--- config.mk ---
export PLATFORM = ihp-sg13g2
export DESIGN_NAME = axis_frame_pass_sequencer_flat
export DESIGN_NICKNAME = d
export VERILOG_FILES = /design/src/rtl/axis_frame_pass_sequencer_if.sv /design/src/rtl/axis_frame_pass_sequencer.sv /design/src/flat_wrapper.sv
export SDC_FILE = /design/constraint.sdc
export NUM_CORES = 1
export LEC_CHECK = 0
export ABC_AREA = 1
export BUFFER_PORTS_ARGS = -buffer_cell sg13g2_buf_2
export CELL_PAD_IN_SITES_DETAIL_PLACEMENT = 1
export CELL_PAD_IN_SITES_GLOBAL_PLACEMENT = 1
export CORE_MARGIN = 30
export CORE_UTILIZATION = 41
export CTS_BUF_LIST = sg13g2_buf_4 sg13g2_buf_8 sg13g2_buf_16
export DETAILED_ROUTE_END_ITERATION = 7
export HOLD_SLACK_MARGIN = 0.08
export MAX_ROUTING_LAYER = Metal4
export PLACE_DENSITY = 0.79
export SYNTH_ARGS = -nofsm -noshare
export SYNTH_HDL_FRONTEND = slang
export SYNTH_SLANG_ARGS = --single-unit
--- constraint.sdc ---
create_clock -name ACLK -period 1.1 [get_ports ACLK]
set_input_delay 0.275 -clock ACLK [delete_from_list [all_inputs] [get_ports ACLK]]
set_output_delay 0.275 -clock ACLK [all_outputs]
set_load 0.03 [all_outputs]
--- src/rtl/axis_frame_pass_sequencer_if.sv ---
// axis_frame_pass_sequencer_if: AXI4-Stream bundle with master/slave views
interface axis_frame_pass_sequencer_if #(parameter int DATA_W = 32);
  logic [DATA_W-1:0] TDATA;
  logic              TVALID;
  logic              TREADY;
  logic              TLAST;
  logic              TUSER;
  modport master(output TDATA, TVALID, TLAST, TUSER, input TREADY);
  modport slave(input TDATA, TVALID, TLAST, output TREADY);
endinterface

--- src/rtl/axis_frame_pass_sequencer.sv ---
// axis_frame_pass_sequencer: frames pixels into SOF/TLAST-tagged passes through one register slice
module axis_frame_pass_sequencer #(
  parameter int DATA_W        = 32,
  parameter int IMG_W         = 512,
  parameter int IMG_H         = 512,
  parameter int NUM_PASSES    = 2,
  parameter int LAST_PER_LINE = 0
) (
  input  logic                         ACLK,
  input  logic                         ARESETn,
  input  logic                         enable,
  input  logic                         clear_err,
  axis_frame_pass_sequencer_if.slave   s_axis,
  axis_frame_pass_sequencer_if.master  m_axis,
  output logic [(NUM_PASSES > 1 ? $clog2(NUM_PASSES) : 1)-1:0] pass_idx,
  output logic                         pass_done,
  output logic                         seq_done,
  output logic                         err_early_last
);
  localparam int XW = IMG_W > 1 ? $clog2(IMG_W) : 1;
  localparam int YW = IMG_H > 1 ? $clog2(IMG_H) : 1;
  localparam int PW = NUM_PASSES > 1 ? $clog2(NUM_PASSES) : 1;
  typedef enum logic [1:0] {IDLE, STREAM, DRAIN} state_t;
  state_t            r_state, w_next;
  logic [XW-1:0]     r_x;
  logic [YW-1:0]     r_y;
  logic [PW-1:0]     r_in_pass, r_pass_idx;
  logic [DATA_W-1:0] r_data;
  logic              r_valid, r_last, r_user, r_eof, r_eos, r_err;
  logic              w_s_ready, w_s_hs, w_m_hs, w_x_last, w_y_last, w_frame_last, w_early, w_in_pass_last;
  assign w_x_last       = r_x == XW'(IMG_W - 1);
  assign w_y_last       = r_y == YW'(IMG_H - 1);
  assign w_frame_last   = w_x_last && w_y_last;
  assign w_in_pass_last = r_in_pass == PW'(NUM_PASSES - 1);
  assign w_s_hs         = s_axis.TVALID && w_s_ready;
  assign w_m_hs         = r_valid && m_axis.TREADY;
  assign w_early        = w_s_hs && s_axis.TLAST && !w_frame_last;
  // FSM state register
  always_ff @(posedge ACLK) begin
    if (!ARESETn) r_state <= IDLE;
    else r_state <= w_next;
  end
  // Next state and input ready; an early upstream TLAST aborts the pass into DRAIN
  always_comb begin
    w_next    = r_state;
    w_s_ready = 1'b0;
    case (r_state)
      IDLE:   w_next = enable ? STREAM : IDLE;
      STREAM: begin
        w_s_ready = !r_valid || m_axis.TREADY;
        w_next    = w_s_hs && (w_frame_last || s_axis.TLAST) ? DRAIN : STREAM;
      end
      DRAIN:  w_next = !r_valid || m_axis.TREADY ? IDLE : DRAIN;
      default: w_next = IDLE;
    endcase
  end
  // Input-side pixel, line and pass counters
  always_ff @(posedge ACLK) begin
    if (!ARESETn) begin
      r_x       <= '0;
      r_y       <= '0;
      r_in_pass <= '0;
    end else if (w_s_hs) begin
      r_x <= w_x_last || w_early ? '0 : r_x + 1'b1;
      r_y <= w_early || w_frame_last ? '0 : w_x_last ? r_y + 1'b1 : r_y;
      if (w_frame_last) r_in_pass <= w_in_pass_last ? '0 : r_in_pass + 1'b1;
    end
  end
  // Output register slice; eof/eos travel with the beat so pass bookkeeping happens on the M handshake
  always_ff @(posedge ACLK) begin
    if (!ARESETn) begin
      r_valid <= 1'b0;
      r_data  <= '0;
      r_last  <= 1'b0;
      r_user  <= 1'b0;
      r_eof   <= 1'b0;
      r_eos   <= 1'b0;
    end else if (w_s_hs) begin
      r_valid <= 1'b1;
      r_data  <= s_axis.TDATA;
      r_user  <= r_x == '0 && r_y == '0;
      r_last  <= (w_x_last && ((LAST_PER_LINE != 0) || w_y_last)) || s_axis.TLAST;
      r_eof   <= w_frame_last;
      r_eos   <= w_frame_last && w_in_pass_last;
    end else if (m_axis.TREADY) r_valid <= 1'b0;
  end
  // Output-side pass index, advanced only by completed frames
  always_ff @(posedge ACLK) begin
    if (!ARESETn) r_pass_idx <= '0;
    else if (w_m_hs && r_eof) r_pass_idx <= r_pass_idx == PW'(NUM_PASSES - 1) ? '0 : r_pass_idx + 1'b1;
  end
  // Sticky early-TLAST flag; a new event beats a simultaneous clear
  always_ff @(posedge ACLK) begin
    if (!ARESETn) r_err <= 1'b0;
    else if (w_early) r_err <= 1'b1;
    else if (clear_err) r_err <= 1'b0;
  end
  assign s_axis.TREADY  = w_s_ready;
  assign m_axis.TVALID  = r_valid;
  assign m_axis.TDATA   = r_data;
  assign m_axis.TLAST   = r_last;
  assign m_axis.TUSER   = r_user;
  assign pass_idx       = r_pass_idx;
  assign pass_done      = w_m_hs && r_eof;
  assign seq_done       = w_m_hs && r_eos;
  assign err_early_last = r_err;
endmodule

--- src/flat_wrapper.sv ---
// flat-port wrapper written by rule: the top's interface ports become plain ports
module axis_frame_pass_sequencer_flat 
#(
  parameter int DATA_W        = 32,
  parameter int IMG_W         = 512,
  parameter int IMG_H         = 512,
  parameter int NUM_PASSES    = 2,
  parameter int LAST_PER_LINE = 0
)
  (ACLK, ARESETn, enable, clear_err, pass_idx, pass_done, seq_done, err_early_last, s_axis_TDATA, s_axis_TVALID, s_axis_TLAST, s_axis_TREADY, m_axis_TDATA, m_axis_TVALID, m_axis_TLAST, m_axis_TUSER, m_axis_TREADY);
  axis_frame_pass_sequencer_if #(.DATA_W(DATA_W)) s_axis_i ();
  axis_frame_pass_sequencer_if #(.DATA_W(DATA_W)) m_axis_i ();
  input  logic ACLK;
  input  logic ARESETn;
  input  logic enable;
  input  logic clear_err;
  output logic [(NUM_PASSES > 1 ? $clog2(NUM_PASSES) : 1)-1:0] pass_idx;
  output logic pass_done;
  output logic seq_done;
  output logic err_early_last;
  input wire logic [$bits(s_axis_i.TDATA)-1:0] s_axis_TDATA;
  input wire logic [$bits(s_axis_i.TVALID)-1:0] s_axis_TVALID;
  input wire logic [$bits(s_axis_i.TLAST)-1:0] s_axis_TLAST;
  output wire logic [$bits(s_axis_i.TREADY)-1:0] s_axis_TREADY;
  output wire logic [$bits(m_axis_i.TDATA)-1:0] m_axis_TDATA;
  output wire logic [$bits(m_axis_i.TVALID)-1:0] m_axis_TVALID;
  output wire logic [$bits(m_axis_i.TLAST)-1:0] m_axis_TLAST;
  output wire logic [$bits(m_axis_i.TUSER)-1:0] m_axis_TUSER;
  input wire logic [$bits(m_axis_i.TREADY)-1:0] m_axis_TREADY;
  assign s_axis_i.TDATA = s_axis_TDATA;
  assign s_axis_i.TVALID = s_axis_TVALID;
  assign s_axis_i.TLAST = s_axis_TLAST;
  assign s_axis_TREADY = s_axis_i.TREADY;
  assign m_axis_TDATA = m_axis_i.TDATA;
  assign m_axis_TVALID = m_axis_i.TVALID;
  assign m_axis_TLAST = m_axis_i.TLAST;
  assign m_axis_TUSER = m_axis_i.TUSER;
  assign m_axis_i.TREADY = m_axis_TREADY;
  axis_frame_pass_sequencer #(.DATA_W(DATA_W), .IMG_W(IMG_W), .IMG_H(IMG_H), .NUM_PASSES(NUM_PASSES), .LAST_PER_LINE(LAST_PER_LINE)) u_core (.ACLK(ACLK), .ARESETn(ARESETn), .enable(enable), .clear_err(clear_err), .s_axis(s_axis_i), .m_axis(m_axis_i), .pass_idx(pass_idx), .pass_done(pass_done), .seq_done(seq_done), .err_early_last(err_early_last));
endmodule
==> flow_summary.toml, run 1 <==
[cts]
cts_max_level = 4
clk_path_buf_depth = 2
cts_tree = "built"
cts_root_buf = "buf_4"
path_clk_slew_ps = 40
clkLatencyLatePin_ps = 470
cts_made_buffers = 17
cts_sinks = 60

[yosys]
avgSynthCellArea_sq_um = 16.0
ys_seq_elements = 60
seq_area_frac_synth_pct = 57.5
synthCells = 320
synth_warnings = 1
synth_cell_type_count = 24
synth-main-ff-cell = "dfrbpq_1"
synth_area_sq_um = 5110

[routing]
viasPerCell = 6.27
wl_metal3_um = 9260
wl_metal2_um = 13100
ant_nets = 0
vias = 3807
wl_um = 24800
wire_per_inst_um = 40.9
metal4WireLength_um = 2420
drc_errors = 0
dr.pass1.iters = 5
initialDrtViolationCount = 271

[floorplanning]
boundaryPins = 79
fp-row-count = 29
fp.dieH_um = 172
initial_core_util_pct = 41.9
die_w_um = 172
die_area_sq_um = 29500
nWellTaps = 0
core_sq_um = 12200

[place]
dpl.hpwl_um = 9950
dp.cells = 496
port_buffers = 78
gp_congestion = 0.660

[outcome]
violations = "max-fanout violations, negative setup slack"
outcome = "finished with violations"

[setup_path]
criticalPathCategory = "reg -> reg"
worstPathArrival_ps = 1700
start_kind = "flip-flop"
cp_max_fo = 3
cp-end-kind = "flip-flop"
cp.required_ps = 1440

[global_routing]
antenna_found_initial = 0
grt_pass1_vias = 3259
grt_pass1_wl_um = 26300
grt_max_degree = 17
overflow = 0
track_usage_pct = 11.5

[layout]
final_layout_size_suffix_gt1_share_pct = 41.0
fin_cells = 607
synthToLayoutAreaGrowth_pct = 89.5
diodes = 0
fin_nets = 633

[sta]
slew_headroom_pct = 86.4
final_hold_viol_count = 0
drv_slew = 0
rsz0062_at_grt = "yes"
max_freq_ghz = 0.735
drv_fanout = 1
worst_clock_skew_ps = 5.67
finalSetupViolCount = 63
worstMarginPinSlew_ps = 341
fin_hold_ws_ps = 176
period_minus_slack_ps = 1360
finalCritPeriodShare_pct = 124
finalWorstSetupSlack_ps = -260

[worst_hold_path]
hold_class = "in -> reg"

[power_and_ir_drop]
p_leak_nw = 186
vdd_drop_max_mv = 13.7
power.density_nw_per_um2 = 755

[job]
cap_violations = 0
## final cells by class
class                   count  area, sq um
clock inverters            15         81.6
fillers                   707         2520
clock buffers              17          740
repair buffers            209         3130
multi-input cells         193         2000
tie cells                  60          435
inverters                  53          310
flip-flops and latches     60         2980
## routing by layer
layer	vias to the layer above	track usage, %	part of all wire (%)
Metal3	272	10.5	37
Metal5	-	-	0
Metal4	0	0.354	9.8
Metal2	1955	24.0	53
Metal1	1580	-	-
## worst paths after layout
| check | startpoint | to | slack [ps] | depth (start not counted) |
|---|---|---|---|---|
| hold / removal | m_axis_TREADY | u_core.r_state[1] | 180 | 5 |
| hold reg to reg | u_core.m_axis.TDATA[28] | u_core.m_axis.TDATA[28] | 300 | 2 |
| setup / recovery | u_core.r_y[0] | u_core.r_y[6] | -260 | 10 |
| setup reg to reg | u_core.r_y[0] | u_core.r_y[6] | -260 | 10 |
## metrics by stage
step / total power (W) / utilization, % / setup WS, ps / instance area (sq um) / setup TNS, ps
3_5_place_dp: 0.00356 / 53.9 / -87.4 / 6580 / -976
6_report: 0.00731 / 79.3 / -260 / 9680 / -7010
3_3_place_gp: 0.00354 / 53.9 / -14.5 / 6580 / -47.2
2_1_floorplan: 0.00336 / - / -19.7 / 5540 / -19.7
5_1_grt: 0.00748 / 79.3 / -335 / 9680 / -11090
4_1_cts: 0.00685 / 66.9 / -146 / 8160 / -466
## cell usage in the layout (no fill, tap or decap), drive strengths merged
cell type	count
nand3	11
a21oi	45
nand2	31
and2	2
buf	191
nor2b	6
xnor2	2
nor2	33
dlygate4sd3	35
inv	68
o21ai	37
nand2b	5
tiehi	60
and3	1
nand3b	2
nand4	1
nor3	13
dfrbpq	60
nor4	4
## cells by family after synthesis
group,count (synthesis),synth area share [%]
other cells,1,0.142
compound gates,82,14.6
flops,60,57.5
buf+inv,66,8.13
simple gates,109,19.1
xor+xnor,2,0.568
## flip-flops by register name, summed over array words and instances, names as in the netlist
signal and cells:
u_core.err_early_last 1, u_core.m_axis.TDATA 32, u_core.m_axis.TLAST 1, u_core.m_axis.TUSER 1, u_core.m_axis.TVALID 1, u_core.pass_idx 1
u_core.r_eof 1, u_core.r_eos 1, u_core.r_in_pass 1, u_core.r_state 2, u_core.r_x 9, u_core.r_y 9
## worst max-delay path: stages, from the launching register on
cell and delay, ps:
dfrbpq_2 200, nand2_2 90, buf_1 100, nor2b_2 80
nand3_1 190, buf_1 130, nor2b_2 90, nand3_1 170
nand2_2 60, nand2_2 60, nor2_2 70
## cell usage after synthesis, drive strengths merged, types with 2 or more instances
cell | n | share of area (%)
a21oi | 45 | 8.0
and2 | 2 | 0.35
buf | 13 | 2.3
dfrbpq | 60 | 58
inv | 53 | 5.8
nand2 | 31 | 4.9
nand2b | 5 | 0.89
nand3 | 11 | 2.0
nand3b | 2 | 0.50
nor2 | 33 | 5.1
nor2b | 6 | 1.1
nor3 | 13 | 3.0
nor4 | 4 | 0.85
o21ai | 37 | 6.6
xnor2 | 2 | 0.57
## where the power goes
part / switching, W / internal [W] / total (W)
Combinational: 0.000427 / 0.000445 / 0.000872
Sequential: 0.0000556 / 0.00308 / 0.00314
Clock: 0.00103 / 0.00227 / 0.00330
## what timing repair did
item / CTS / global route
cloned: 0 / 0
setup buffers: 14 / 31
pin swaps: 11 / 41
gates resized for setup: 22 / 192
setup endpoints to repair: 5 / 85
hold buffers: 35 / 0
hold endpoints to repair: 38 / 0
(Power assumes the default switching activity.)
==> inputs of run 2 (changes only) <==
Settings changed: SKIP_CTS_REPAIR_TIMING set to 1.
==> run 2 against run 1 <==
Compared with the run above:
- the flow still finishes with violations (max-fanout violations, negative setup slack)
- global-route usage decreased by 2.9 points
- largest cell class is now flip-flops and latches
- critical endpoint unchanged
- total power is 3.1% lower
- final cell count decreased by 3.1%
- sequential share of layout area up 2.9 points
- combinational power fell by 22%
==> flow_summary.toml, run 2 (synthesis gave the netlist of run 1 again) <==
[routing]
viasPerCell = 5.74
vias = 3373
initialDrtViolationCount = 207
drc_errors = 0
dr.pass1.iters = 5
wire_per_inst_um = 32.8
ant_nets = 0
wl_um = 19300

[sta]
finalWorstSetupSlack_ps = -207
fin_hold_ws_ps = 149
finalSetupViolCount = 44
rsz0062_at_grt = "yes"
finalCritPeriodShare_pct = 119
drv_fanout = 1
drv_slew = 0
worstMarginPinSlew_ps = 333
final_hold_viol_count = 0
max_freq_ghz = 0.765
worst_clock_skew_ps = 7.58
period_minus_slack_ps = 1310
slew_headroom_pct = 86.7

[setup_path]
criticalPathCategory = "reg -> reg"
crit_slowest_cell = "dfrbpq_2"
cp.required_ps = 1430
worstReg2RegEnd = "u_core.r_y[6]"
max_stage_delay_ps = 200
path_cells = "nand2_2, buf_1, buf_2, nor2b_2, nand3_1, buf_1, nor2b_2, nand3_1, nand2_1, nand2_1, nor2_1"
crit_end = "u_core.r_y[6]"
crit_family = "simple AND/OR/NAND/NOR gates"
cp-end-kind = "flip-flop"
worstPathArrival_ps = 1630
worstSetupPathDepth = 11
cp_max_fo = 3
reg2reg_from = "u_core.r_y[0]"
ff2ff_path_depth = 11
reg2reg_slack_ps = -210
start_kind = "flip-flop"
startpoint = "u_core.r_y[0]"
cp_num_buf_inv = 3

[cts]
cts_max_level = 4
clkLatencyLatePin_ps = 460
cts_sinks = 60
path_clk_slew_ps = 40
cts_made_buffers = 17
clk_path_buf_depth = 2
cts_root_buf = "buf_4"
cts_tree = "built"

[global_routing]
overflow = 0
grt_max_degree = 17
grt_pass1_vias = 2879
track_usage_pct = 8.64
grt_pass1_wl_um = 20100
antenna_found_initial = 0

[worst_hold_path]
min_path_cells = 5
hold_class = "in -> reg"

[layout]
diodes = 0
fin_nets = 614
final_cell_mix = "buf_2 (84), inv_1 (61), tiehi (60)"
final_layout_size_suffix_gt1_share_pct = 32.3
largest_reg_flops = 32
final_common_cell = "buf_2"
synthToLayoutAreaGrowth_pct = 71.4

[place]
dpl.hpwl_um = 9950
gp_congestion = 0.660
port_buffers = 78

[floorplanning]
die_area_sq_um = 29500
nWellTaps = 0
fp-row-count = 29
core_sq_um = 12200
boundaryPins = 79
initial_core_util_pct = 41.9
fp.dieH_um = 172
die_w_um = 172

[power_and_ir_drop]
power.density_nw_per_um2 = 809
vdd_drop_max_mv = 9.40
p_leak_nw = 222
power_w = 0.00709

[job]
cap_violations = 0

[outcome]
outcome = "finished with violations"
violations = "max-fanout violations, negative setup slack"
## run 2: cell count changes in the layout (fill, tap and decap cells not counted), moves of 6 or more
cell,previous run,this run
nor2_2,22,15
dfrbpq_2,25,6
buf_2,71,84
nor2_1,11,18
nand2_1,9,19
buf_1,49,43
buf_8,38,16
dfrbpq_1,35,54
buf_16,30,21
nand2_2,22,12
## run 2: worst min path at each step
stage,start,end,slack [ps]
final,m_axis_TREADY,u_core.m_axis.TVALID,150
after global routing,m_axis_TREADY,u_core.r_state[1],140
after CTS,s_axis_TDATA[19],u_core.m_axis.TDATA[19],-0.4
after detailed placement,u_core.m_axis.TDATA[15],u_core.m_axis.TDATA[15],280
after global placement,u_core.m_axis.TDATA[10],u_core.m_axis.TDATA[10],270
after floorplan,u_core.r_x[2],u_core.r_x[2],270
## run 2: final cells by class
| type | count | area (sq um) |
|---|---|---|
| Tie cell | 60 | 435 |
| Fill cell | 782 | 3450 |
| Timing Repair Buffer | 190 | 2350 |
| Clock buffer | 17 | 740 |
| Multi-Input combinational cell | 193 | 1890 |
| Inverter | 53 | 308 |
| Clock inverter | 15 | 81.6 |
| Sequential cell | 60 | 2950 |
## run 2: stage by stage
step	setup slack, ps	cells	utilization, %	instance area, sq um	TNS [ps]
final	-207	588	71.7	8760	-2990
after detailed placement	-87.4	496	53.9	6580	-976
after global routing	-346	588	71.7	8760	-7490
after CTS	-199	528	60.6	7400	-439
after floorplan	-19.7	379	-	5540	-19.7
after global placement	-14.5	496	53.9	6580	-47.2
## run 2: power breakdown
group          internal (W)  switching, W
Combinational      0.000317      0.000360
Sequential          0.00307     0.0000428
Clock               0.00226       0.00103
## run 2: worst register-to-register path: cells and delay by family (launching register included)
kind,cells,stage delay [ps]
AND/OR/NAND/NOR,8,710
flip-flops,1,200
buffers and inverters,3,260
## run 2: metal layers
metal	track usage [%]	wire length (um)	up-vias
Metal4	0	1040	0
Metal3	9.15	7420	137
Metal2	16.6	10800	1692
Metal5	-	0	-
Metal1	-	-	1544
==> inputs of run 3 (changes only) <==
Settings changed: CORE_MARGIN 30 to 22.
Clock period 1.1 ns to 1.4 ns, I/O delays scaled along.
==> run 3 against run 2 <==
Compared with the run above:
- the run ends with max-fanout violations unresolved
- hold slack got worse by 56 ps
- largest power group is now registers
- critical endpoint is now s_axis_TREADY
- design area is 18% lower
- wire length fell by 40%
- sequential power decreased by 22%
- clock skew is 3.8 ps lower
==> flow_summary.toml, run 3 (synthesis gave the netlist of run 1 again) <==
[layout]
final_common_cell = "buf_2"
regArea_sq_um = 2940
final_cell_mix = "buf_2 (84), tiehi (60), dfrbpq_1 (59)"
diodes = 0
largest_reg_flops = 32
fin_nets = 532
synthToLayoutAreaGrowth_pct = 40.6
fillers = 853
final_layout_size_suffix_gt1_share_pct = 25.7
multiInputGateArea_sq_um = 1750

[setup_path]
worstReg2RegEnd = "u_core.r_y[2]"
reg2reg_slack_ps = 220
ff2ff_path_depth = 9
crit_slowest_cell = "dfrbpq_1"
reg2reg_from = "u_core.r_x[1]"
criticalPathCategory = "reg -> out"
worstPathArrival_ps = 970
cp_num_buf_inv = 1
cp.required_ps = 1050
crit_family = "flip-flops"
cp_max_fo = 3
start_kind = "flip-flop"
cp-end-kind = "output pin"
path_cells = "nand2_2, nor2_2, buf_2"
max_stage_delay_ps = 220

[sta]
drv_slew = 0
rsz0062_at_grt = "no"
fin_hold_ws_ps = 93.0
setup_tns_ps = 0
worst_clock_skew_ps = 3.78
finalSetupViolCount = 0
slew_headroom_pct = 86.7
drv_fanout = 1
finalCritPeriodShare_pct = 94.4
final_hold_viol_count = 0
max_freq_ghz = 0.757
worstMarginPinSlew_ps = 333
period_minus_slack_ps = 1320

[floorplanning]
core_sq_um = 12200
boundaryPins = 79
nWellTaps = 0
die_area_sq_um = 24200
die_w_um = 156
initial_core_util_pct = 41.9
fp-row-count = 29
fp.dieH_um = 156

[global_routing]
antenna_found_initial = 0
grt_pass1_wl_um = 17500
grt_max_degree = 17
track_usage_pct = 9.14
overflow = 0
grt_pass1_vias = 2681

[place]
dpl.hpwl_um = 9050
gp_congestion = 0.672
port_buffers = 78

[cts]
clkLatencyLatePin_ps = 460
path_clk_slew_ps = 40
cts_max_level = 4
cts_sinks = 60
clk_path_buf_depth = 2
cts_tree = "built"
cts_made_buffers = 17
cts_root_buf = "buf_4"

[worst_hold_path]
holdPathEnd = "u_core.m_axis.TDATA[17]"
min_path_cells = 3
hold_class = "in -> reg"
hold_start = "s_axis_TDATA[17]"

[routing]
initialDrtViolationCount = 133
wire_per_inst_um = 23.4
ant_nets = 0
vias = 2561
dr.pass1.iters = 4
drc_errors = 0
viasPerCell = 5.17
wl_um = 11600

[power_and_ir_drop]
vdd_drop_max_mv = 10.9
p_leak_nw = 306
power.density_nw_per_um2 = 718

[outcome]
outcome = "finished with violations"
violations = "max-fanout violations"

[job]
cap_violations = 0
-- run 3: layout make-up --
class	count	area share, %
multi-input cells	193	24.3
flip-flops and latches	60	40.9
clock buffers	17	10.3
clock inverters	4	0.303
inverters	53	4.12
tie cells	60	6.06
repair buffers	108	14.0
-- run 3: through the flow --
stage | setup slack (ps) | utilization [%] | total power [W] | std cells | area [sq um]
2_1_floorplan | 198 | - | 0.00264 | 379 | 5540
3_3_place_gp | 137 | 52.3 | 0.00277 | 472 | 6390
3_5_place_dp | 68.3 | 52.3 | 0.00278 | 472 | 6390
4_1_cts | 57.2 | 58.6 | 0.00519 | 493 | 7150
5_1_grt | 4.81 | 58.9 | 0.00532 | 495 | 7190
6_report | 78.7 | 58.9 | 0.00516 | 495 | 7190
-- run 3: metal layers --
layer / global-route usage, % / wire, um / share of wire [%] / vias to the layer above
Metal1: - / - / - / 1374
Metal2: 17.2 / 6560 / 57 / 1167
Metal3: 9.97 / 4910 / 42 / 20
Metal4: 0 / 124 / 1.1 / 0
Metal5: - / 0 / 0 / -
-- run 3: how the worst max path moves through the flow --
stage	startpoint	end	slack, ps	cells past startpoint
global route	u_core.r_state[0]	s_axis_TREADY	5	3
detailed placement	m_axis_TREADY	u_core.r_x[2]	70	8
global placement	m_axis_TREADY	u_core.r_y[8]	140	9
floorplan	m_axis_TREADY	u_core.r_x[7]	200	8
CTS	u_core.r_state[0]	s_axis_TREADY	60	3
finish	u_core.r_state[0]	s_axis_TREADY	80	3
-- run 3: power breakdown --
part	internal (W)	switching (W)
Sequential	0.00241	0.0000245
Clock	0.00175	0.000643
Combinational	0.000121	0.000209
Total	0.00429	0.000877
-- run 3: worst reg2reg max path, delay by kind of cell, from the launching register on --
kind	cells	stage delay, ps
flops	1	230
simple gates	8	670
buf+inv	1	140
